This run uses the IHP SG13G2 PDK with a modified .lib file. The gates' delay, capacitance and power values were changed, so the results differ from those of the original IHP SG13G2. The other PDK files (.lef, .gds, wire RC) are unchanged.

===== src/rtl/ps2_mouse_packet_decoder.sv =====
// PS/2 mouse stream decoder: assembles 3-byte packets from the receive path, decodes
// buttons, signed deltas and overflow flags, and tracks a clamped absolute cursor.
module ps2_mouse_packet_decoder #(
    parameter int TIMEOUT_CYCLES = 50000,
    parameter int POS_W          = 10,
    parameter int X_MAX          = 639,
    parameter int Y_MAX          = 479
) (
    input  logic             CLK,
    input  logic             RST,
    input  logic [7:0]       rx_byte,
    input  logic             rx_done,
    output logic             pkt_valid,
    output logic [2:0]       btn,
    output logic [8:0]       dx,
    output logic [8:0]       dy,
    output logic             x_ovf,
    output logic             y_ovf,
    output logic [POS_W-1:0] pos_x,
    output logic [POS_W-1:0] pos_y,
    output logic             sync_err
);

    typedef enum logic [1:0] {WAIT_B0, WAIT_B1, WAIT_B2} state_t;

    localparam int TW = $clog2(TIMEOUT_CYCLES + 1);
    localparam int SW = POS_W + 2;
    localparam logic [TW-1:0]        TIMER_LAST = TW'(TIMEOUT_CYCLES - 1);
    localparam logic signed [SW-1:0] X_LIM      = SW'(X_MAX);
    localparam logic signed [SW-1:0] Y_LIM      = SW'(Y_MAX);

    state_t          state_reg, state_next;
    logic [TW-1:0]   timer_reg, timer_next;
    // Header byte minus the always-one sync bit: {y_ovf, x_ovf, y_sign, x_sign, btn[2:0]}
    logic [6:0]      hdr_reg;
    logic [7:0]      byte1_reg;
    logic            latch_b0, latch_b1, commit, sync_next;

    logic [8:0]          pkt_dx, pkt_dy;
    logic signed [SW-1:0] sum_x, diff_y;
    logic [POS_W-1:0]    pos_x_next, pos_y_next;

    always_comb begin
        state_next = state_reg;
        timer_next = timer_reg;
        latch_b0   = 1'b0;
        latch_b1   = 1'b0;
        commit     = 1'b0;
        sync_next  = 1'b0;
        case (state_reg)
            WAIT_B0: begin
                timer_next = '0;
                if (rx_done) begin
                    if (rx_byte[3]) begin
                        latch_b0   = 1'b1;
                        state_next = WAIT_B1;
                    end else begin
                        sync_next = 1'b1;
                    end
                end
            end
            WAIT_B1, WAIT_B2: begin
                // A byte arriving in the expiry cycle takes priority over the timeout.
                if (rx_done) begin
                    timer_next = '0;
                    if (state_reg == WAIT_B1) begin
                        latch_b1   = 1'b1;
                        state_next = WAIT_B2;
                    end else begin
                        commit     = 1'b1;
                        state_next = WAIT_B0;
                    end
                end else if (timer_reg == TIMER_LAST) begin
                    timer_next = '0;
                    state_next = WAIT_B0;
                    sync_next  = 1'b1;
                end else begin
                    timer_next = timer_reg + 1'b1;
                end
            end
            default: begin
                state_next = WAIT_B0;
                timer_next = '0;
            end
        endcase
    end

    assign pkt_dx = {hdr_reg[3], byte1_reg};
    assign pkt_dy = {hdr_reg[4], rx_byte};
    assign sum_x  = $signed({2'b00, pos_x}) + $signed({{(SW-9){pkt_dx[8]}}, pkt_dx});
    // Screen Y grows downward while mouse +Y is up, hence the subtraction.
    assign diff_y = $signed({2'b00, pos_y}) - $signed({{(SW-9){pkt_dy[8]}}, pkt_dy});

    always_comb begin
        pos_x_next = pos_x;
        pos_y_next = pos_y;
        if (!hdr_reg[5]) begin
            if (sum_x < 0)
                pos_x_next = '0;
            else if (sum_x > X_LIM)
                pos_x_next = POS_W'(X_MAX);
            else
                pos_x_next = sum_x[POS_W-1:0];
        end
        if (!hdr_reg[6]) begin
            if (diff_y < 0)
                pos_y_next = '0;
            else if (diff_y > Y_LIM)
                pos_y_next = POS_W'(Y_MAX);
            else
                pos_y_next = diff_y[POS_W-1:0];
        end
    end

    always_ff @(posedge CLK) begin
        if (!RST) begin
            state_reg <= WAIT_B0;
            timer_reg <= '0;
            hdr_reg   <= '0;
            byte1_reg <= '0;
            pkt_valid <= 1'b0;
            sync_err  <= 1'b0;
            btn       <= '0;
            dx        <= '0;
            dy        <= '0;
            x_ovf     <= 1'b0;
            y_ovf     <= 1'b0;
            pos_x     <= POS_W'(X_MAX >> 1);
            pos_y     <= POS_W'(Y_MAX >> 1);
        end else begin
            state_reg <= state_next;
            timer_reg <= timer_next;
            pkt_valid <= commit;
            sync_err  <= sync_next;
            if (latch_b0)
                hdr_reg <= {rx_byte[7:4], rx_byte[2:0]};
            if (latch_b1)
                byte1_reg <= rx_byte;
            if (commit) begin
                btn   <= hdr_reg[2:0];
                dx    <= pkt_dx;
                dy    <= pkt_dy;
                x_ovf <= hdr_reg[5];
                y_ovf <= hdr_reg[6];
                pos_x <= pos_x_next;
                pos_y <= pos_y_next;
            end
        end
    end

endmodule

===== config.mk =====
export PLATFORM = ihp-sg13g2
export DESIGN_NAME = ps2_mouse_packet_decoder
export DESIGN_NICKNAME = d
export VERILOG_FILES = /design/src/rtl/ps2_mouse_packet_decoder.sv
export SDC_FILE = /design/constraint.sdc
export NUM_CORES = 1
export LEC_CHECK = 0
export BUFFER_PORTS_ARGS = -buffer_cell sg13g2_buf_4
export CAP_MARGIN = 20
export CORE_MARGIN = 20
export CORE_UTILIZATION = 55
export CTS_CLUSTER_SIZE = 6
export DETAILED_ROUTE_END_ITERATION = 8
export LIB_FILES = /design/modified/sg13g2_stdcell_typ_1p20V_25C.lib
export PLACE_DENSITY = 0.77
export SLEW_MARGIN = 20
export SYNTH_ARGS = -nofsm -noshare
export SYNTH_HDL_FRONTEND = slang
export SYNTH_SLANG_ARGS = --single-unit

===== constraint.sdc =====
create_clock -name CLK -period 6.6 [get_ports CLK]
set_input_delay 1.32 -clock CLK [delete_from_list [all_inputs] [get_ports CLK]]
set_output_delay 1.32 -clock CLK [all_outputs]
set_load 0.02 [all_outputs]

===== ihp-sg13g2_excerpts/config.mk =====
# Some lines of ihp-sg13g2/config.mk
# A value set with ?= is a default, which the design's own settings replace.
export DONT_USE_CELLS += \
sg13g2_lgcp_1 \
sg13g2_sighold \
sg13g2_slgcp_1 \
sg13g2_dfrbp_2
export IO_PLACER_V ?= Metal2
export IO_PLACER_H ?= Metal3
export CORE_MARGIN ?= 17.5
export PLACE_DENSITY ?= 0.65
export MIN_ROUTING_LAYER    ?= Metal2
export MAX_ROUTING_LAYER    ?= Metal5

===== ihp-sg13g2_excerpts/tech.lef =====
# Some lines of ihp-sg13g2/lef/sg13g2_tech.lef
LAYER Metal2
  TYPE ROUTING ;
  DIRECTION VERTICAL ;
  PITCH 0.48 ;
  WIDTH 0.20 ;
END Metal2
LAYER Metal3
  TYPE ROUTING ;
  DIRECTION HORIZONTAL ;
  PITCH 0.42 ;
  WIDTH 0.20 ;
END Metal3
LAYER Metal4
  TYPE ROUTING ;
  DIRECTION VERTICAL ;
  PITCH 0.48 ;
  WIDTH 0.20 ;
END Metal4
LAYER Metal5
  TYPE ROUTING ;
  DIRECTION HORIZONTAL ;
  PITCH 0.42 ;
  WIDTH 0.20 ;
END Metal5
# Some lines of ihp-sg13g2/lef/sg13g2_stdcell.lef
SITE CoreSite
  CLASS CORE ;
  SIZE 0.48 BY 3.78 ;
END CoreSite

===== ihp-sg13g2_excerpts/setRC.tcl =====
# Some lines of ihp-sg13g2/setRC.tcl
# Resistance in kohm and capacitance in pF, per um of wire. Final timing uses extracted values instead.
set_layer_rc -layer Metal2 -resistance 2.53519E-03 -capacitance 1.69121E-04
set_layer_rc -layer Metal3 -resistance 1.54329E-03 -capacitance 1.82832E-04
set_layer_rc -layer Metal4 -resistance 6.31424E-04 -capacitance 1.66454E-04
set_layer_rc -layer Metal5 -resistance 6.84051E-04 -capacitance 8.57431E-05
set_wire_rc -signal -resistance 2.07259E-03 -capacitance 1.73072E-04
set_wire_rc -clock -resistance 2.48603E-03 -capacitance 1.44812E-04

===== ihp-sg13g2_excerpts/modified/cells.lib =====
/* Modified .lib (not the original IHP SG13G2 values) */
/* An excerpt, not the whole library; the values are the modified ones that the flow read. Cells:
   for some kinds of gate, the type with the most total area after synthesis (run 1). Some cells of
   the worst setup path after layout (run 1) are included. Some of that path's arcs have their delay
   table, with only the index points near the path's slews and loads. Of an arc's conditions, only
   those that set its delay on the path are kept. The other tables are samples, cut to their first
   index points. Everything else is left out. */
/* /design/modified/sg13g2_stdcell_typ_1p20V_25C.lib (modified) */
library (sg13g2_stdcell_typ_1p20V_25C) {
  delay_model : table_lookup;
  capacitive_load_unit (1,pf);
  leakage_power_unit : "1pW";
  time_unit : "1ns";
  voltage_unit : "1V";
  input_threshold_pct_fall : 50;
  input_threshold_pct_rise : 50;
  nom_voltage : 1.2;
  output_threshold_pct_fall : 50;
  output_threshold_pct_rise : 50;
  slew_lower_threshold_pct_fall : 20;
  slew_lower_threshold_pct_rise : 20;
  slew_upper_threshold_pct_fall : 80;
  slew_upper_threshold_pct_rise : 80;
  power_lut_template (POWER_7x7ds1) {
    variable_1 : input_transition_time;
    variable_2 : total_output_net_capacitance;
  }
  lu_table_template (TIMING_DELAY_7x7ds1) {
    variable_1 : input_net_transition;
    variable_2 : total_output_net_capacitance;
  }
  power_lut_template (passive_POWER_7x1ds1) {
    variable_1 : input_transition_time;
  }
  cell (sg13g2_a21oi_1) {
    area : 9.072;
    cell_leakage_power : 129.359;
    pin (Y) {
      direction : "output";
      function : "!((A1*A2)+B1)";
    }
    pin (A1) {
      direction : "input";
      capacitance : 0.00394824;
      rise_capacitance : 0.00391156;
      fall_capacitance : 0.00398492;
    }
    pin (A2) {
      direction : "input";
      capacitance : 0.00399483;
      rise_capacitance : 0.00405552;
      fall_capacitance : 0.00393414;
    }
    pin (B1) {
      direction : "input";
      capacitance : 0.00377056;
      rise_capacitance : 0.00386293;
      fall_capacitance : 0.0036782;
    }
  }
  cell (sg13g2_a221oi_1) {
    area : 14.5152;
    pin (Y) {
      direction : "output";
      function : "!((A1*A2)+(B1*B2)+C1)";
      timing () {
        related_pin : "A1";
        timing_sense : negative_unate;
        timing_type : combinational;
        when : "(A2 * B1 * !B2 * !C1)";
        cell_rise (TIMING_DELAY_7x7ds1) {
          index_1 ("0.0966, 0.174, 0.3294, 0.6408");
          index_2 ("0.001, 0.0234, 0.039");
          values ( \
            "0.272977, 0.682356, 0.96094", \
            "0.312718, 0.728721, 1.0079", \
            "0.369779, 0.811943, 1.09481", \
            "0.443097, 0.951814, 1.25226" \
          );
        }
      }
      timing () {
        related_pin : "B1";
        timing_sense : negative_unate;
        timing_type : combinational;
        when : "(A1 * !A2 * B2 * !C1)";
        cell_fall (TIMING_DELAY_7x7ds1) {
          index_1 ("0.174, 0.3294");
          index_2 ("0.001, 0.0234");
          values ( \
            "0.196566, 0.444844", \
            "0.253047, 0.565047" \
          );
        }
      }
    }
    pin (A1) {
      direction : "input";
      capacitance : 0.00388618;
      rise_capacitance : 0.00385304;
      fall_capacitance : 0.00391932;
    }
    pin (A2) {
      direction : "input";
      capacitance : 0.00393324;
      rise_capacitance : 0.0039965;
      fall_capacitance : 0.00386999;
    }
    pin (B1) {
      direction : "input";
      capacitance : 0.00383113;
      rise_capacitance : 0.00382024;
      fall_capacitance : 0.00384203;
    }
    pin (B2) {
      direction : "input";
      capacitance : 0.00395697;
      rise_capacitance : 0.00404168;
      fall_capacitance : 0.00387228;
    }
    pin (C1) {
      direction : "input";
      capacitance : 0.00374123;
      rise_capacitance : 0.00384271;
      fall_capacitance : 0.00363974;
    }
  }
  cell (sg13g2_and2_1) {
    area : 9.072;
    cell_leakage_power : 173.389;
    pin (X) {
      direction : "output";
      function : "(A*B)";
      timing () {
        related_pin : "A";
        timing_sense : positive_unate;
        timing_type : combinational;
        cell_rise (TIMING_DELAY_7x7ds1) {
          index_1 ("0.0186, 0.0966, 0.174");
          index_2 ("0.001, 0.0234, 0.039");
          values ( \
            "0.0987833, 0.201272, 0.26639", \
            "0.146746, 0.250685, 0.315689", \
            "0.17822, 0.283391, 0.348732" \
          );
        }
      }
    }
    pin (A) {
      direction : "input";
      capacitance : 0.00244086;
      rise_capacitance : 0.0024426;
      fall_capacitance : 0.00243911;
    }
    pin (B) {
      direction : "input";
      capacitance : 0.00243468;
      rise_capacitance : 0.00248592;
      fall_capacitance : 0.00238343;
    }
  }
  cell (sg13g2_buf_1) {
    area : 7.2576;
    cell_leakage_power : 133.484;
    pin (X) {
      direction : "output";
      function : "A";
    }
    pin (A) {
      direction : "input";
      capacitance : 0.00210495;
      rise_capacitance : 0.00213224;
      fall_capacitance : 0.00207767;
    }
  }
  cell (sg13g2_buf_4) {
    area : 14.5152;
    pin (X) {
      direction : "output";
      function : "A";
      timing () {
        related_pin : "A";
        timing_sense : positive_unate;
        timing_type : combinational;
        cell_fall (TIMING_DELAY_7x7ds1) {
          index_1 ("0.0186, 0.0966, 0.174");
          index_2 ("0.001, 0.0936, 0.156");
          values ( \
            "0.111776, 0.226696, 0.290086", \
            "0.178723, 0.295448, 0.359119", \
            "0.2229, 0.34336, 0.406973" \
          );
        }
      }
    }
    pin (A) {
      direction : "input";
      capacitance : 0.003443;
      rise_capacitance : 0.00358906;
      fall_capacitance : 0.00329695;
    }
  }
  cell (sg13g2_dfrbpq_1) {
    area : 48.9888;
    cell_leakage_power : 403.308;
    pin (Q) {
      direction : "output";
      function : "IQ";
      timing () {
        related_pin : "CLK";
        timing_sense : non_unate;
        timing_type : rising_edge;
        cell_rise (TIMING_DELAY_7x7ds1) {
          index_1 ("0.0186, 0.0966");
          index_2 ("0.001, 0.0234");
          values ( \
            "0.298556, 0.423172", \
            "0.370317, 0.496031" \
          );
        }
      }
    }
    pin (CLK) {
      direction : "input";
      capacitance : 0.00310204;
      rise_capacitance : 0.00332567;
      fall_capacitance : 0.00284114;
      internal_power () {
        rise_power (passive_POWER_7x1ds1) {
          index_1 ("0.0186, 0.0966, 0.174");
          values ( \
            "0.0121515, 0.0117266, 0.0117556" \
          );
        }
      }
    }
    pin (D) {
      direction : "input";
      capacitance : 0.00158997;
      rise_capacitance : 0.00157867;
      fall_capacitance : 0.00160129;
    }
    pin (RESET_B) {
      direction : "input";
      capacitance : 0.00569706;
      rise_capacitance : 0.00570818;
      fall_capacitance : 0.00568779;
    }
    ff (IQ,IQN) {
      clear : "RESET_B'";
      clocked_on : "CLK";
      next_state : "D";
    }
  }
  cell (sg13g2_inv_1) {
    area : 5.4432;
    cell_leakage_power : 69.3035;
    pin (Y) {
      direction : "output";
      function : "!(A)";
      timing () {
        related_pin : "A";
        timing_sense : negative_unate;
        timing_type : combinational;
        cell_rise (TIMING_DELAY_7x7ds1) {
          index_1 ("0.0186, 0.0966, 0.174");
          index_2 ("0.001, 0.0234");
          values ( \
            "0.0252946, 0.104423", \
            "0.0489951, 0.156676", \
            "0.0608349, 0.198067" \
          );
        }
      }
    }
    pin (A) {
      direction : "input";
      capacitance : 0.00263805;
      rise_capacitance : 0.00268566;
      fall_capacitance : 0.00259045;
    }
  }
  cell (sg13g2_mux2_1) {
    area : 18.144;
    cell_leakage_power : 226.632;
    pin (X) {
      direction : "output";
      function : "(!S*A0)+(S*A1)";
      timing () {
        related_pin : "A0";
        timing_sense : positive_unate;
        timing_type : combinational;
        cell_rise (TIMING_DELAY_7x7ds1) {
          index_1 ("0.0186, 0.0966, 0.174");
          index_2 ("0.001, 0.0234");
          values ( \
            "0.093315, 0.176728", \
            "0.135262, 0.219067", \
            "0.163806, 0.248666" \
          );
        }
      }
      internal_power () {
        related_pin : "S";
        rise_power (POWER_7x7ds1) {
          index_1 ("0.0186, 0.0966");
          index_2 ("0.001, 0.0234, 0.039");
          values ( \
            "0.00780602, 0.00813334, 0.00815699", \
            "0.00772747, 0.00803819, 0.00808841" \
          );
        }
      }
    }
    pin (A0) {
      direction : "input";
      capacitance : 0.00383716;
      rise_capacitance : 0.00389575;
      fall_capacitance : 0.00377855;
    }
    pin (A1) {
      direction : "input";
      capacitance : 0.00398076;
      rise_capacitance : 0.00403912;
      fall_capacitance : 0.0039224;
    }
    pin (S) {
      direction : "input";
      capacitance : 0.00696943;
      rise_capacitance : 0.00703329;
      fall_capacitance : 0.00690556;
    }
  }
  cell (sg13g2_nand2_1) {
    area : 7.2576;
    cell_leakage_power : 99.1196;
    pin (Y) {
      direction : "output";
      function : "!(A*B)";
    }
    pin (A) {
      direction : "input";
      capacitance : 0.00357855;
      rise_capacitance : 0.00363027;
      fall_capacitance : 0.00352683;
    }
    pin (B) {
      direction : "input";
      capacitance : 0.00369287;
      rise_capacitance : 0.00383908;
      fall_capacitance : 0.00354665;
    }
  }
  cell (sg13g2_nand2b_1) {
    area : 9.072;
    pin (Y) {
      direction : "output";
      function : "!(!A_N*B)";
      timing () {
        related_pin : "A_N";
        timing_sense : positive_unate;
        timing_type : combinational;
        cell_fall (TIMING_DELAY_7x7ds1) {
          index_1 ("0.0186, 0.0966");
          index_2 ("0.001, 0.0234, 0.039");
          values ( \
            "0.0739274, 0.187249, 0.262863", \
            "0.111933, 0.225955, 0.30175" \
          );
        }
      }
    }
    pin (A_N) {
      direction : "input";
      capacitance : 0.0027803;
      rise_capacitance : 0.0028174;
      fall_capacitance : 0.0027432;
    }
    pin (B) {
      direction : "input";
      capacitance : 0.00375146;
      rise_capacitance : 0.0038982;
      fall_capacitance : 0.00360473;
    }
  }
  cell (sg13g2_nor2_1) {
    area : 7.2576;
    cell_leakage_power : 99.5082;
    pin (Y) {
      direction : "output";
      function : "!(A+B)";
      timing () {
        related_pin : "A";
        timing_sense : negative_unate;
        timing_type : combinational;
        cell_rise (TIMING_DELAY_7x7ds1) {
          index_1 ("0.0186, 0.0966, 0.174");
          index_2 ("0.001, 0.0234, 0.039");
          values ( \
            "0.0578881, 0.238625, 0.36252", \
            "0.0905426, 0.281575, 0.405887", \
            "0.108286, 0.31905, 0.444948" \
          );
        }
      }
      internal_power () {
        related_pin : "B";
        rise_power (POWER_7x7ds1) {
          index_1 ("0.0186, 0.0966, 0.174");
          index_2 ("0.001, 0.0234");
          values ( \
            "0.0025335, 0.00300736", \
            "0.00243888, 0.00272008", \
            "0.00261365, 0.00269499" \
          );
        }
      }
    }
    pin (A) {
      direction : "input";
      capacitance : 0.00334475;
      rise_capacitance : 0.0033134;
      fall_capacitance : 0.0033761;
    }
    pin (B) {
      direction : "input";
      capacitance : 0.00321097;
      rise_capacitance : 0.00329205;
      fall_capacitance : 0.00312987;
    }
  }
  cell (sg13g2_o21ai_1) {
    area : 9.072;
    cell_leakage_power : 169.698;
    pin (Y) {
      direction : "output";
      function : "!((A1+A2)*B1)";
      timing () {
        related_pin : "A2";
        timing_sense : negative_unate;
        timing_type : combinational;
        cell_fall (TIMING_DELAY_7x7ds1) {
          index_1 ("0.0966, 0.174, 0.3294");
          index_2 ("0.001, 0.0234");
          values ( \
            "0.118249, 0.31892", \
            "0.142263, 0.373562", \
            "0.17067, 0.461555" \
          );
        }
      }
    }
    pin (A1) {
      direction : "input";
      capacitance : 0.00384357;
      rise_capacitance : 0.00394917;
      fall_capacitance : 0.00373797;
    }
    pin (A2) {
      direction : "input";
      capacitance : 0.00380828;
      rise_capacitance : 0.0040214;
      fall_capacitance : 0.00359517;
    }
    pin (B1) {
      direction : "input";
      capacitance : 0.00365898;
      rise_capacitance : 0.00376157;
      fall_capacitance : 0.00355639;
    }
  }
  cell (sg13g2_or2_1) {
    area : 9.072;
    cell_leakage_power : 133.278;
    pin (X) {
      direction : "output";
      function : "(A+B)";
      timing () {
        related_pin : "A";
        timing_sense : positive_unate;
        timing_type : combinational;
        cell_rise (TIMING_DELAY_7x7ds1) {
          index_1 ("0.0186, 0.0966, 0.174");
          index_2 ("0.001, 0.0234, 0.039");
          values ( \
            "0.0597487, 0.129681, 0.17572", \
            "0.0991422, 0.16963, 0.215725", \
            "0.124547, 0.195956, 0.242008" \
          );
        }
      }
    }
    pin (A) {
      direction : "input";
      capacitance : 0.00328344;
      rise_capacitance : 0.00327087;
      fall_capacitance : 0.00329599;
    }
    pin (B) {
      direction : "input";
      capacitance : 0.00305517;
      rise_capacitance : 0.00312412;
      fall_capacitance : 0.00298621;
    }
  }
  cell (sg13g2_tiehi) {
    area : 7.2576;
    cell_leakage_power : 74.9053;
    pin (L_HI) {
      direction : "output";
      function : "1";
    }
  }
  cell (sg13g2_xnor2_1) {
    area : 14.5152;
    cell_leakage_power : 136.337;
    pin (Y) {
      direction : "output";
      function : "!(A^B)";
      timing () {
        related_pin : "A";
        timing_sense : non_unate;
        timing_type : combinational;
        cell_rise (TIMING_DELAY_7x7ds1) {
          index_1 ("0.0186, 0.0966, 0.174");
          index_2 ("0.001, 0.0234, 0.039");
          values ( \
            "0.0908415, 0.311313, 0.461499", \
            "0.136836, 0.365034, 0.515828", \
            "0.165409, 0.411433, 0.56353" \
          );
        }
      }
    }
    pin (A) {
      direction : "input";
      capacitance : 0.00618397;
      rise_capacitance : 0.00622048;
      fall_capacitance : 0.00614746;
    }
    pin (B) {
      direction : "input";
      capacitance : 0.00559714;
      rise_capacitance : 0.00562057;
      fall_capacitance : 0.00557371;
    }
  }
}

The following results are with the modified .lib, not the original.
== Use of the excerpt's cells after synthesis (run 1) ==
{| class="wikitable"
|+ Instances and area
! library cell !! number !! area (µm²)
|-
| dfrbpq_1 || 77 || 3772.1
|-
| nor2_1 || 72 || 522.5
|-
| mux2_1 || 22 || 399.2
|-
| and2_1 || 36 || 326.6
|-
| nand2_1 || 43 || 312.1
|-
| o21ai_1 || 33 || 299.4
|-
| a21oi_1 || 31 || 281.2
|-
| xnor2_1 || 17 || 246.8
|-
| buf_1 || 33 || 239.5
|-
| inv_1 || 21 || 114.3
|-
| nand2b_1 || 10 || 90.7
|-
| a221oi_1 || 6 || 87.1
|-
| or2_1 || 7 || 63.5
|-
| buf_4 || 1 || 14.5
|-
| tiehi || 1 || 7.3
|-
| other types (19) || 117 || 1311.5
|-
| total || 527 || 8088.3
|}

== Slew, load and delay along the final worst setup path (run 1) ==
With extracted wires. A load is pins plus wire; the timer also models wire resistance, so a delay can differ from the table's value at that load.

* Path kind: input-to-reg
* Arrival at the input port: 1.3200 ns

{| class="wikitable"
|+ Arc by arc
! library cell !! pins !! edges !! wire delay to the input (ns) !! slew at the input (ns) !! fanout !! output load (pF) !! cell delay (ns)
|-
| buf_4 || A->X || fall->fall || 0.0000 || 0.0001 || 5 || 0.0274 || 0.1284
|-
| nand2b_1 || A_N->Y || fall->fall || 0.0004 || 0.0607 || 2 || 0.0114 || 0.1471
|-
| a21oi_2 || A2->Y || fall->rise || 0.0001 || 0.1114 || 4 || 0.0292 || 0.3416
|-
| a221oi_1 || B2->Y || rise->fall || 0.0006 || 0.3006 || 1 || 0.0073 || 0.3270
|-
| a221oi_1 || A1->Y || fall->rise || 0.0001 || 0.2719 || 4 || 0.0184 || 0.6854
|-
| o21ai_1 || A1->Y || rise->fall || 0.0002 || 0.5926 || 2 || 0.0109 || 0.4052
|-
| o21ai_1 || A2->Y || fall->rise || 0.0001 || 0.2902 || 1 || 0.0048 || 0.3122
|-
| o21ai_1 || A2->Y || rise->fall || 0.0000 || 0.2354 || 3 || 0.0162 || 0.3258
|-
| nand3b_1 || A_N->Y || fall->fall || 0.0002 || 0.2444 || 6 || 0.0302 || 0.3756
|-
| o21ai_1 || A1->Y || fall->rise || 0.0004 || 0.3166 || 1 || 0.0070 || 0.3576
|-
| a221oi_1 || B1->Y || rise->fall || 0.0001 || 0.2483 || 1 || 0.0027 || 0.2452
|}

* Arrival time: 4.9733 ns
* Required time: 6.9189 ns
* Setup slack: 1.9456 ns

The following results are with the modified .lib, not the original.
==> results of run 1 <==
==> path summary, 6_finish.rpt <==
kind,to,cells after the start
setup / recovery,pos_y[4],11
hold / removal,pos_x[5],2
setup reg to reg,pos_y[4],10
hold reg to reg,pos_x[5],2
==> cell families after synthesis <==
kind of cell	Yosys count	share of synthesized area
flops	77	0.466
buf+inv	63	0.0597
simple gates	253	0.272
other cells	2	0.00179
compound gates	82	0.100
mux	22	0.0494
xor+xnor	28	0.0502
==> cell type report <==
cell class | instances | area (sq um) | share of cell area
clock buffers | 20 | 435 | 0.0450
inverters | 22 | 122 | 0.0126
multi-input cells | 385 | 3820 | 0.395
flip-flops and latches | 77 | 3770 | 0.390
tie cells | 78 | 566 | 0.0585
repair buffers | 78 | 958 | 0.0990
==> worst min-delay path, stage by stage (launching register included) <==
cell and delay, ns:
dfrbpq_1 0.40, nand2_1 0.06, nand3_1 0.07
==> metrics by stage <==
step / power, mW / setup WS, ns / instances / hold WS (ns)
finish: 1.12 / 1.95 / 660 / 0.600
global route: 1.15 / 1.62 / 660 / 0.639
CTS: 1.12 / 2.06 / 660 / 0.613
detailed placement: 0.762 / 1.40 / 640 / 0.573
global placement: 0.761 / 1.65 / 640 / 0.566
floorplan: 0.746 / 1.95 / 603 / 0.551
==> power by group through the flow <==
stage / sequential, mW / combinational, mW / clock (mW)
floorplan: 0.702 / 0.0446 / 0
global placement: 0.703 / 0.0577 / 0
detailed placement: 0.703 / 0.0590 / 0
CTS: 0.688 / 0.0593 / 0.374
global route: 0.688 / 0.0664 / 0.396
finish: 0.689 / 0.0605 / 0.368
==> routing by layer <==
layer	vias to the layer above	track usage	part of all wire
Metal4	0	0.00263	0.038
Metal1	2013	-	-
Metal5	-	0	0
Metal2	1710	0.205	0.53
Metal3	123	0.124	0.43
==> layout by cell type, fill, tap and decap left out <==
master	Yosys	final
dfrbpq_1	77	77
nand4_1	16	16
nor2_2	1	1
nor2b_2	1	1
a22oi_1	7	7
buf_1	33	24
nand3b_1	7	7
and2_1	36	36
nand2b_1	10	10
xor2_1	11	11
nand2_1	43	43
nor2_1	72	72
buf_4	1	58
nor4_1	5	5
a21oi_1	31	31
mux2_1	22	22
a21oi_2	2	2
inv_1	21	21
nor2b_1	11	11
and3_1	7	7
or3_2	1	1
or2_1	7	7
inv_2	1	1
tielo	1	1
and4_1	3	3
buf_8	3	16
nand3_1	26	26
a221oi_1	6	6
o21ai_1	33	33
nor3_1	7	7
xnor2_1	17	17
tiehi	1	77
a21o_1	3	3
==> results by stage, run 1 <==
Floorplanning:
- The placeable core region is 0.0142 sq mm.
- The number of core rows is 31.
- For this design the top-level I/O count stands at 56.
- The die is 161 microns wide.
- The initial core utilization is 0.571.
- The die outline height is between 150 and 200 microns.
- The flow inserted 0 tap cells.
- The die area is between 0.02 and 0.03 sq mm.

Setup path:
- The largest individual stage delay along the critical path comes from the cell a221oi_1.
- The worst setup path is launched from an input port.
- Data on the critical path arrives at its endpoint at slightly below 5 ns.
- The startpoint of the worst-slack reg-to-reg timing path is pos_y[0].
- The class of the most critical setup path is input port to flip-flop.
- The internal reg-to-reg setup slack is around 2.3 ns.
- The nature of the critical path endpoint is a flip-flop.
- Tracing the worst setup path back leads to its startpoint at rx_byte[1].
- The highest cell delay on the worst timing path is approximately 0.69 ns.
- Among the stages of the critical path, the cell type that occurs most often is o21ai_1.
- Together, buffers and inverters on the worst path number 1.
- The required time of the critical path is approximately 6.9 ns.
- The highest fanout seen on the critical path is 6.
- Grouping stages by cell kind, the critical path spends the most delay in compound AO/OA/AOI/OAI gates.
- Walking the worst path, the cells encountered are buf_4, nand2b_1, a21oi_2, a221oi_1, a221oi_1, o21ai_1, o21ai_1, o21ai_1, nand3b_1, o21ai_1, a221oi_1.

Logic synthesis:
- The number of warnings reported in the yosys synthesis log is 1.
- The fraction of the yosys area taken by sequential cells is 0.466.
- The share of synthesized area in the top cell type comes to 0.466.
- Ranked by total cell area, the synthesized netlist is headed by dfrbpq_1 47%, nor2_1 6.5%, mux2_1 4.9%, and2_1 4.0%, nand2_1 3.9%.
- For this run, the leading register cell type out of synthesis is dfrbpq_1.
- After synthesis the netlist holds a flip-flop and latch count of 77.
- The cell taking the most area after synthesis is dfrbpq_1.
- In the post-synthesis netlist, the cell with the most instances is dfrbpq_1.
- A synthesized cell averages approximately 15 sq um.
- By count the netlist is led by 77 x dfrbpq_1, 72 x nor2_1, 43 x nand2_1, 36 x and2_1.
- The number of different library cells used by synthesis comes to 34.
- The number of standard cells after synthesis is between 500 and 600.
- In this run the cell area of the synthesized design comes to roughly 0.008 sq mm.

Global routing:
- After global routing the overflow that remains totals 0.
- The number of global-route vias before repair is between 3000 and 4000.
- The initial antenna violation count is 0.
- The global-route wire length before repair is around 24000 microns.
- The total track usage is 0.0804.
- The largest net degree at the start of global routing is 17.

STA:
- The transition at the pin with the smallest max-transition slack is roughly 0.66 ns.
- The number of hold violations in the final report came to 0.
- The total count of max-transition violations in the final report came to 0.
- The worst clock skew is ~0.006 ns.
- In the finished design, the share of the clock period the worst path needs comes to 0.705.
- The highest achievable clock rate is roughly 210 MHz.
- The accumulated negative setup slack is 0 ns.
- Setup repair after global routing left no endpoint under its margin.
- In this run the tightest slew margin relative to its limit is 0.738.
- The number of max-fanout violations in the final report is 1.
- The final critical delay including setup and external delays is about 4.7 ns.
- Setup violations remaining at the end of the flow were counted as 0.

Layout:
- The share of final-layout standard cells stronger than drive strength 1 is 0.121.
- Once layout is complete, the utilization of the core stands at 0.682.
- The register with the most flip-flops in the layout has 16 of them.
- Counting the fill cells in the layout gives between 600 and 700.
- The synthesis-to-finish area growth is 19.6%.
- The net count of the finished layout is 670.
- The antenna cell count is 0.
- The final design instance area without fill is about 0.0097 sq mm.

Clocking:
- The number of clock buffers added by TritonCTS is 17.
- The post-CTS setup buffer count is 0.
- After clock tree synthesis, the repair step resized 0 gates.
- The clock input transition at the sequential cells of the worst setup and hold paths is 0.07 ns.
- The insertion delay to the later sink of the worst-skew pair is ~0.64 ns.
- The clock tree from TritonCTS is done.
- The H-tree depth reported by CTS is 4.
- Buffers inserted to repair hold after CTS numbered 0.
- The cell at the root of the clock tree is buf_4.
- Clock tree synthesis found a total of between 70 and 80 sinks.
- The maximum clock insertion buffer count is 2.

Placement:
- The total cell area at the placement stage is 0.00924 sq mm.
- The placed wire-length estimate after detailed placement is 11700 microns.
- The placer congestion estimate is ~0.54.
- The total of buffers placed on input and output ports is between 50 and 60.

Worst hold path:
- The type of the tightest min-delay check is flip-flop to flip-flop.
- In this run the most critical hold path is launched from pos_x[5].

Status:
- The checks that failed: fanout limit.
- The run finished, with violations left.

Job:
- The max-cap violation count is 0.

Power:
- The total power divided by cell area is 115 mW/mm^2.
- IR analysis of the VDD net gives a maximum drop of 2.03 mV.
- The net switching component of the power is 168 uW.
- The share of total power dissipated in the clock network is 0.329.
- The switching share of total power is 0.151.
- The internal portion of the total power is around 950 uW.
- The combinational group share of total power is 0.054.
- Summed over all cells, the static leakage comes to about 410 nW.
- The sequential fraction of design power is 0.616.

Drt:
- The detailed router put a total of about 8000 microns of wire on Metal2.
- Wire segments on Metal3 add up to ~6400 microns in the final route.
- The first TritonRoute pass finished after 4 iterations.
- Using the TritonRoute via totals, the vias-per-cell ratio works out to just under 6.
- For this block, the initial DRC count from the detailed router was 252.
- The total detailed-routing wirelength is around 15000 microns.
- Summing over every cut layer, the via total after detailed routing is 3846.
- The number of remaining DRC errors is 0.
- The routed wirelength normalized by instance count is around 23 microns.
- Wire segments on Metal4 add up to roughly 570 microns in the final route.
- The post-detailed-route count of antenna-violating nets is 0.
(Power assumes the default switching activity.)
==> inputs of run 2 (changes only) <==
Settings changed: ABC_AREA set to 1, CORE_UTILIZATION 55 to 52.
Clock period 6.6 ns to 3.75 ns, I/O delays scaled along.
The following results are with the modified .lib, not the original.
==> results by stage, run 2 <==
Job:
- The max-cap violation count is 0 (unchanged).

Layout:
- The final design instance area without fill was 0.00926 sq mm (was 0.00967 sq mm).
- The share of final-layout standard cells stronger than drive strength 1 is 0.153 (was 0.121).
- The final net count is 695 (was 670).
- The library cell used most frequently in the layout, excluding fill and tap cells, is nand2_1.
- The antenna cell count is 0 (unchanged).
- The non-filler instance count after layout is 685 (was 660).
- The number of flip-flops in the largest register is 16 (unchanged).
- Top library cells by usage in the layout, fill and taps aside: 130 x nand2_1, 77 x dfrbpq_1, 77 x tiehi, 76 x inv_1, 58 x buf_4 (was 77 x dfrbpq_1, 77 x tiehi, 72 x nor2_1, 58 x buf_4, 43 x nand2_1).
- The synthesis-to-finish area growth is 24.0% (was 19.6%).

Placement:
- The placer congestion estimate is 0.497 (was 0.535).
- The post-placement cell count is 665 (was 640).
- The total of buffers placed on input and output ports is 54 (unchanged).
- The pre-CTS setup slack is 0.554 ns (was 1.40 ns).
- The total cell area at the placement stage was 0.00883 sq mm (was 0.00924 sq mm).
- The placed wire-length estimate after detailed placement is 10900 microns (was 11700 microns).

Logic synthesis:
- The dominant combinational cell family by area after synthesis is simple AND/OR/NAND/NOR gates (unchanged).
- The mux cell area share after synthesis was 0 (was 0.0494).
- The cell area after technology mapping was 0.00747 sq mm (was 0.00809 sq mm).
- The parity-gate share of the synthesized area counting xor and xnor cells is 0.0369 (was 0.0502).
- The number of standard cells after synthesis is 532 (was 527).
- The number of library cell types mapped by synthesis came to 27 (was 34).
- The number of warnings reported in the yosys synthesis log is 1 (unchanged).
- The fraction of the mapped netlist area in compound gates is 0.111 (was 0.100).
- The cell taking the most area after synthesis is dfrbpq_1 (unchanged).
- Commonest cells in the netlist: 130 x nand2_1, 77 x dfrbpq_1, 76 x inv_1, 43 x a21oi_1, 43 x o21ai_1 (was 77 x dfrbpq_1, 72 x nor2_1, 43 x nand2_1, 36 x and2_1).
- Main area contributors after synthesis: dfrbpq_1 50%, nand2_1 13%, inv_1 5.5%, a21oi_1 5.2%, o21ai_1 5.2% (was dfrbpq_1 47%, nor2_1 6.5%, mux2_1 4.9%, and2_1 4.0%, nand2_1 3.9%).
- The count of state elements after synthesis is 77 (unchanged).
- The leading register cell type out of synthesis is dfrbpq_1 (unchanged).
- The basic-gate share of the synthesized area counting and, or, nand and nor cells is 0.262 (was 0.272).
- The leading cell type by number of instances after synthesis is nand2_1 (was dfrbpq_1).
- The fraction of post-synthesis cell area in the top cell type by area is 0.505 (was 0.466).
- The post-synthesis area per instance is 14.0 sq um (was 15.3 sq um).
- The fraction of the yosys area taken by sequential cells is 0.505 (was 0.466).

Setup path:
- The data arrival time of the critical path is 3.32 ns (was 4.97 ns).
- The instance count on the critical path is 24 (was 11).
- The length in cells of the worst reg-to-reg path came to 24 (was 10).
- The worst flop-to-flop path endpoint was timer_reg[15] (was pos_y[4]).
- The buffer and inverter count on the worst path came to 8 (was 1).
- The startpoint of the most critical setup path is timer_reg[0] (was rx_byte[1]).
- The kind of start point of the critical path is a flip-flop (was input port).
- The end point of the critical path was timer_reg[15] (was pos_y[4]).
- The highest cell delay on the worst timing path is 0.45 ns (was 0.69 ns).
- The highest fanout seen on the critical path is 3 (was 6).
- The most repeated library cell on the critical path is nor2_2 (was o21ai_1).
- The startpoint of the worst-slack reg-to-reg timing path is timer_reg[0] (was pos_y[0]).
- The required time of the critical path is 4.12 ns (was 6.92 ns).
- The class of the most critical setup path is flip-flop to flip-flop (was input port to flip-flop).
- Critical path cell sequence: nand2_2, nor2_2, inv_2, nor2_2, inv_2, nor2b_2, nand2_2, nor2_2, inv_2, nor2_2, inv_2, nor2_2, nand2_2, nor2_2, inv_2, nor2_2, inv_2, nor2_2, inv_2, nor2_2, inv_2, nor2_2, nand2b_1, a21oi_2 (was buf_4, nand2b_1, a21oi_2, a221oi_1, a221oi_1, o21ai_1, o21ai_1, o21ai_1, nand3b_1, o21ai_1, a221oi_1).
- The nature of the critical path endpoint is a flip-flop (unchanged).
- The largest delay contributor family on the critical path is simple AND/OR/NAND/NOR gates (was compound AO/OA/AOI/OAI gates).
- The cell with the biggest individual delay on the critical path is dfrbpq_1 (was a221oi_1).
- The internal reg-to-reg setup slack is 0.80 ns (was 2.28 ns).

Global routing:
- The largest net degree at the start of global routing was 17 (unchanged).
- The global-route wire length before repair is 21700 microns (was 24100 microns).
- The initial antenna violation count came to 0 (unchanged).
- The number of global-route vias before repair is 3542 (was 3825).
- The total track usage is 0.0738 (was 0.0804).
- The total congestion overflow is 0 (unchanged).

STA:
- The total count of max-transition violations in the final report came to 0 (unchanged).
- The routed design could run at a clock period as short as roughly 3 ns.
- The number of max-fanout violations in the final report came to 1 (unchanged).
- The transition at the pin with the smallest max-transition slack was 0.770 ns (was 0.657 ns).
- The post-route fraction of the period consumed by the critical path is 0.787.
- The highest achievable clock rate is ~340 MHz.
- The worst setup margin was 0.798 ns (was 1.95 ns).
- The accumulated negative setup slack came to 0 ns (unchanged).
- RSZ-0062 raised after global routing: false (unchanged).
- The worst slew slack as a fraction of its limit came to 0.693 (was 0.738).
- The count of endpoints failing setup in the final report is 0 (unchanged).
- The worst clock skew was 0.00535 ns (was 0.00618 ns).
- The number of hold violations in the final report is 0 (unchanged).

Status:
- Violations in the final reports: fanout limit (unchanged).
- Run status: finished, violations left (unchanged).

Floorplanning:
- The initial core utilization is 0.534 (was 0.571).
- The die outline width is 160 microns (was 161 microns).
- The number of core rows came to 31 (unchanged).
- The die outline height came to 160 microns (was 161 microns).
- The boundary pin count is 56 (unchanged).
- The number of well taps came to 0 (unchanged).
- The die area is 0.0256 sq mm (was 0.0260 sq mm).
- The placeable core region is 0.0140 sq mm (was 0.0142 sq mm).

Drt:
- The number of detailed-route iterations in the first pass is 7 (was 4).
- The routed via count divided by cell count is 5.15 (was 5.83).
- The post-detailed-route count of antenna-violating nets is 0 (unchanged).
- The number of remaining DRC errors was 0 (unchanged).
- The number of violations reported at the end of detailed-routing iteration 0 came to 146 (was 252).
- The via count is 3526 (was 3846).
- The routed wirelength normalized by instance count is 19.6 microns (was 22.6 microns).
- The total detailed-routing wirelength is 13400 microns (was 14900 microns).

Clocking:
- The clock tree from TritonCTS was done (unchanged).
- The post-CTS setup buffer count is 0 (unchanged).
- The clock input transition at the sequential cells of the worst setup and hold paths is 0.07 ns (about the same).
- The total CTS buffers was 17 (unchanged).
- The number of gates resized after CTS is 0 (unchanged).
- The maximum clock insertion buffer count is 2 (unchanged).
- The number of clock sinks is 77 (unchanged).
- The count of hold buffers inserted by post-cts repair is 0 (unchanged).
- The insertion delay to the later sink of the worst-skew pair was 0.65 ns (was 0.64 ns).
- The H-tree depth reported by CTS is 4 (unchanged).
- The cell at the root of the clock tree is buf_4 (unchanged).

Worst hold path:
- The type of the tightest min-delay check is input port to flip-flop (was flip-flop to flip-flop).

Power:
- The post-route total power came to 2.01 mW (was 1.12 mW).
- The worst vdd rail ir drop is 2.29 mV (was 2.03 mV).
- The total leakage power is 414 nW (was 408 nW).
- The total power divided by cell area is 217 mW/mm^2 (was 115 mW/mm^2).
## run 2: how the worst min path moves through the flow
stage,from,depth (start not counted),endpoint
4_1_cts,rx_done,5,sync_err
3_3_place_gp,timer_reg[0],1,timer_reg[0]
5_1_grt,rx_byte[2],3,hdr_reg[2]
6_report,rx_byte[2],3,hdr_reg[2]
3_5_place_dp,timer_reg[0],1,timer_reg[0]
2_1_floorplan,timer_reg[0],1,timer_reg[0]
## run 2: area by class of cell
class / count / area (sq um)
flip-flops and latches: 77 / 3770
inverters: 85 / 479
clock buffers: 20 / 435
repair buffers: 75 / 942
tie cells: 78 / 566
multi-input cells: 350 / 3070
fillers: 733 / 4740
## run 2: cell families (layout without fill, tap and decap cells)
kind of cell,after synthesis,count (layout)
buffers and inverters,103,180
AO/OA/AOI/OAI,90,90
other,2,78
XOR/XNOR,19,19
flip-flops,77,77
AND/OR/NAND/NOR,241,241
## run 2: through the flow
stage               hold WS, ns   util
floorplan                 0.528      -
global placement          0.554  0.630
detailed placement        0.565  0.630
CTS                       0.501  0.661
global route              0.511  0.661
finish                    0.506  0.661
## run 2: worst reg2reg max path: stages, from the launching register on
cell	delay, ns
dfrbpq_1	0.45
nand2_2	0.13
nor2_2	0.12
inv_2	0.06
nor2_2	0.10
inv_2	0.07
nor2b_2	0.10
nand2_2	0.10
nor2_2	0.11
inv_2	0.07
nor2_2	0.08
inv_2	0.07
nor2_2	0.13
nand2_2	0.11
nor2_2	0.10
inv_2	0.07
nor2_2	0.08
inv_2	0.07
nor2_2	0.08
inv_2	0.06
nor2_2	0.07
inv_2	0.06
nor2_2	0.12
nand2b_1	0.14
a21oi_2	0.12
## run 2: power by group
group          switching [mW]  total [mW]  internal (mW)
combinational          0.0875       0.141         0.0532
sequential            0.00916        1.22           1.21
clock                   0.224       0.651          0.427
total                   0.320        2.01           1.69
## run 2: metal layers
metal,GRT usage,vias to the layer above,wire length [microns]
Metal3,0.111,61,5620
Metal2,0.194,1514,7500
Metal1,-,1951,-
Metal5,0,-,0
Metal4,0.000531,0,289
==> inputs of run 3 (changes only) <==
Settings changed: ABC_AREA 1 to 0, CORE_UTILIZATION 52 to 53, PLACE_DENSITY 0.77 to 0.78.
Clock period 3.75 ns to 2.47 ns, I/O delays scaled along.
The following results are with the modified .lib, not the original.
==> results by stage, run 3 (synthesis results as in run 1) <==
Worst hold path:
- The type of the tightest min-delay check is input port to flip-flop (unchanged).

Layout:
- Top library cells by usage in the layout, fill and taps aside: 152 x buf_1, 77 x tiehi, 65 x dfrbpq_1, 62 x nor2_1, 58 x buf_4 (was 130 x nand2_1, 77 x dfrbpq_1, 77 x tiehi, 76 x inv_1, 58 x buf_4).
- The final design instance area without fill is 0.0109 sq mm (was 0.00926 sq mm).
- The footprint of the flip-flops and latches was 0.00379 sq mm (was 0.00377 sq mm).
- The number of flip-flops in the largest register is 16 (unchanged).
- The synthesis-to-finish area growth is 35.4% (was 24.0%).
- The commonest non-fill, non-tap cell in the layout is buf_1 (was nand2_1).
- The antenna cell count was 0 (unchanged).
- The share of final-layout standard cells stronger than drive strength 1 is 0.171 (was 0.153).
- The final net count is 805 (was 695).
- The area of the multi-input gates is 0.00393 sq mm (was 0.00307 sq mm).
- The number of filler cells placed in the layout is 628 (was 733).

Drt:
- The highest metal layer with signal wires is Metal5 (was Metal4).
- The post-detailed-route count of antenna-violating nets was 0 (unchanged).
- The number of violations reported at the end of detailed-routing iteration 0 is 255 (was 146).
- The via count was 4342 (was 3526).
- The number of remaining DRC errors is 0 (unchanged).
- The Metal2 routed wirelength after detailed routing is 9010 microns (was 7500 microns).
- The routed wirelength normalized by instance count came to 20.6 microns (was 19.6 microns).
- The routed via count divided by cell count was 5.38 (was 5.15).
- The number of detailed-route iterations in the first pass is 4 (was 7).
- The Metal4 wire length is 606 microns (was 289 microns).
- The length of routed Metal3 wiring was 6990 microns (was 5620 microns).
- The total detailed-routing wirelength is 16600 microns (was 13400 microns).

STA:
- The number of max-fanout violations in the final report was 1 (unchanged).
- The count of endpoints failing setup in the final report is 19 (was 0).
- The total count of max-transition violations in the final report is 0 (unchanged).
- The worst slew slack as a fraction of its limit was 0.821 (was 0.693).
- The worst clock skew is 0.00857 ns (was 0.00535 ns).
- The accumulated negative setup slack is -13.94 ns (was 0 ns).
- The worst setup margin was -1.15 ns (was 0.798 ns).
- The highest achievable clock rate is 276 MHz (was 339 MHz).
- The transition at the pin with the smallest max-transition slack is 0.450 ns (was 0.770 ns).
- The post-route fraction of the period consumed by the critical path is 1.47 (was 0.787).
- The smallest hold slack is 0.150 ns (was 0.506 ns).
- RSZ-0062 raised after global routing: true (was false).
- The number of hold violations in the final report came to 0 (unchanged).
- The final critical delay including setup and external delays is 3.62 ns (was 2.95 ns).

Placement:
- The placer congestion estimate was 0.517 (was 0.497).
- The placed wire-length estimate after detailed placement came to 12700 microns (was 10900 microns).
- The total cell area at the placement stage was 0.0102 sq mm (was 0.00883 sq mm).
- The total of buffers placed on input and output ports came to 54 (unchanged).

Global routing:
- The total congestion overflow was 0 (unchanged).
- The total track usage is 0.0844 (was 0.0738).
- The largest net degree at the start of global routing is 17 (unchanged).
- The global-route wire length before repair is 26100 microns (was 21700 microns).
- The number of global-route vias before repair is 4249 (was 3542).
- The initial antenna violation count was 0 (unchanged).

Floorplanning:
- The initial core utilization is 0.560 (was 0.534).
- The placeable core region is 0.0145 sq mm (was 0.0140 sq mm).
- The die outline width was 164 microns (was 160 microns).
- The number of well taps came to 0 (unchanged).
- The number of core rows came to 31 (unchanged).
- The boundary pin count was 56 (unchanged).
- The die area is 0.0267 sq mm (was 0.0256 sq mm).
- The die outline height is 164 microns (was 160 microns).

Clocking:
- The H-tree depth reported by CTS is 4 (unchanged).
- The clock input transition at the sequential cells of the worst setup and hold paths was 0.07 ns (about the same).
- The insertion delay to the later sink of the worst-skew pair is 0.65 ns (about the same).
- The clock tree from TritonCTS is done (unchanged).
- The number of clock sinks came to 77 (unchanged).
- The total CTS buffers is 17 (unchanged).
- The maximum clock insertion buffer count is 2 (unchanged).
- The cell at the root of the clock tree is buf_4 (unchanged).

Setup path:
- The highest fanout seen on the critical path came to 4 (was 3).
- The class of the most critical setup path is flip-flop to flip-flop (unchanged).
- Critical path cell sequence: nand2b_1, a21oi_2, a221oi_1, a221oi_1, buf_1, and4_1, o21ai_1, o21ai_1, nand3b_1, o21ai_1, a221oi_1 (was nand2_2, nor2_2, inv_2, nor2_2, inv_2, nor2b_2, nand2_2, nor2_2, inv_2, nor2_2, inv_2, nor2_2, nand2_2, nor2_2, inv_2, nor2_2, inv_2, nor2_2, inv_2, nor2_2, inv_2, nor2_2, nand2b_1, a21oi_2).
- The kind of start point of the critical path is a flip-flop (unchanged).
- The highest cell delay on the worst timing path is 0.44 ns (was 0.45 ns).
- The cell with the biggest individual delay on the critical path is a221oi_1 (was dfrbpq_1).
- The required time of the critical path is 2.80 ns (was 4.12 ns).
- The buffer and inverter count on the worst path was 1 (was 8).
- The nature of the critical path endpoint was a flip-flop (unchanged).
- The largest delay contributor family on the critical path was compound AO/OA/AOI/OAI gates (was simple AND/OR/NAND/NOR gates).
- The data arrival time of the critical path is 3.96 ns (was 3.32 ns).

Power:
- The total leakage power is 347 nW (was 414 nW).
- The total power divided by cell area is 284 mW/mm^2 (was 217 mW/mm^2).
- The worst vdd rail ir drop is 5.68 mV (was 2.29 mV).

Job:
- The max-cap violation count came to 0 (unchanged).

Status:
- Run status: finished, violations left (unchanged).
- Violations in the final reports: fanout limit, setup timing (was fanout limit).
[run 3: cell count changes in the layout (fill, tap and decap cells not counted), sizes merged, moves of 22 or more]
cell | previous run | this run
mux2 | 0 | 22
inv | 85 | 22
nor2 | 31 | 73
nand2 | 136 | 43
and2 | 2 | 36
buf | 95 | 245
[run 3: per-stage QoR]
step / utilization / power (mW) / cells / setup WS (ns)
global route: 0.758 / 3.20 / 807 / -1.45
global placement: 0.703 / 2.06 / 751 / -1.16
finish: 0.758 / 3.11 / 807 / -1.15
CTS: 0.748 / 3.12 / 793 / -1.10
floorplan: - / 2.01 / 603 / -1.31
detailed placement: 0.703 / 2.07 / 751 / -1.31
[run 3: final timing paths]
check             startpoint        to  slack, ns  cells after the start
hold reg to reg        dx[4]     dx[4]       0.67                      2
hold / removal           RST  pos_y[6]       0.15                      2
setup / recovery    pos_y[1]  pos_y[4]      -1.15                     11
setup reg to reg    pos_y[1]  pos_y[4]      -1.15                     11
[run 3: per-layer routing]
| metal | global-route usage | vias up |
|---|---|---|
| Metal2 | 0.216 | 1925 |
| Metal4 | 0.00154 | 2 |
| Metal3 | 0.131 | 119 |
| Metal1 | - | 2296 |
| Metal5 | 0 | - |
[run 3: layout make-up]
type / instances / area share
Clock buffer: 32 / 0.0477
Inverter: 22 / 0.0111
Multi-Input combinational cell: 385 / 0.359
Sequential cell: 77 / 0.346
Tie cell: 78 / 0.0517
Timing Repair Buffer: 213 / 0.184
[run 3: power by group]
part,internal (mW),switching (mW)
combinational,0.0842,0.113
sequential,1.83,0.0108
clock,0.710,0.364
[run 3: what timing repair did]
action,CTS,global route
setup buffers,11,19
pin swaps,31,28
hold buffers,0,0
setup endpoints to repair,19,24
gates resized for setup,12,11
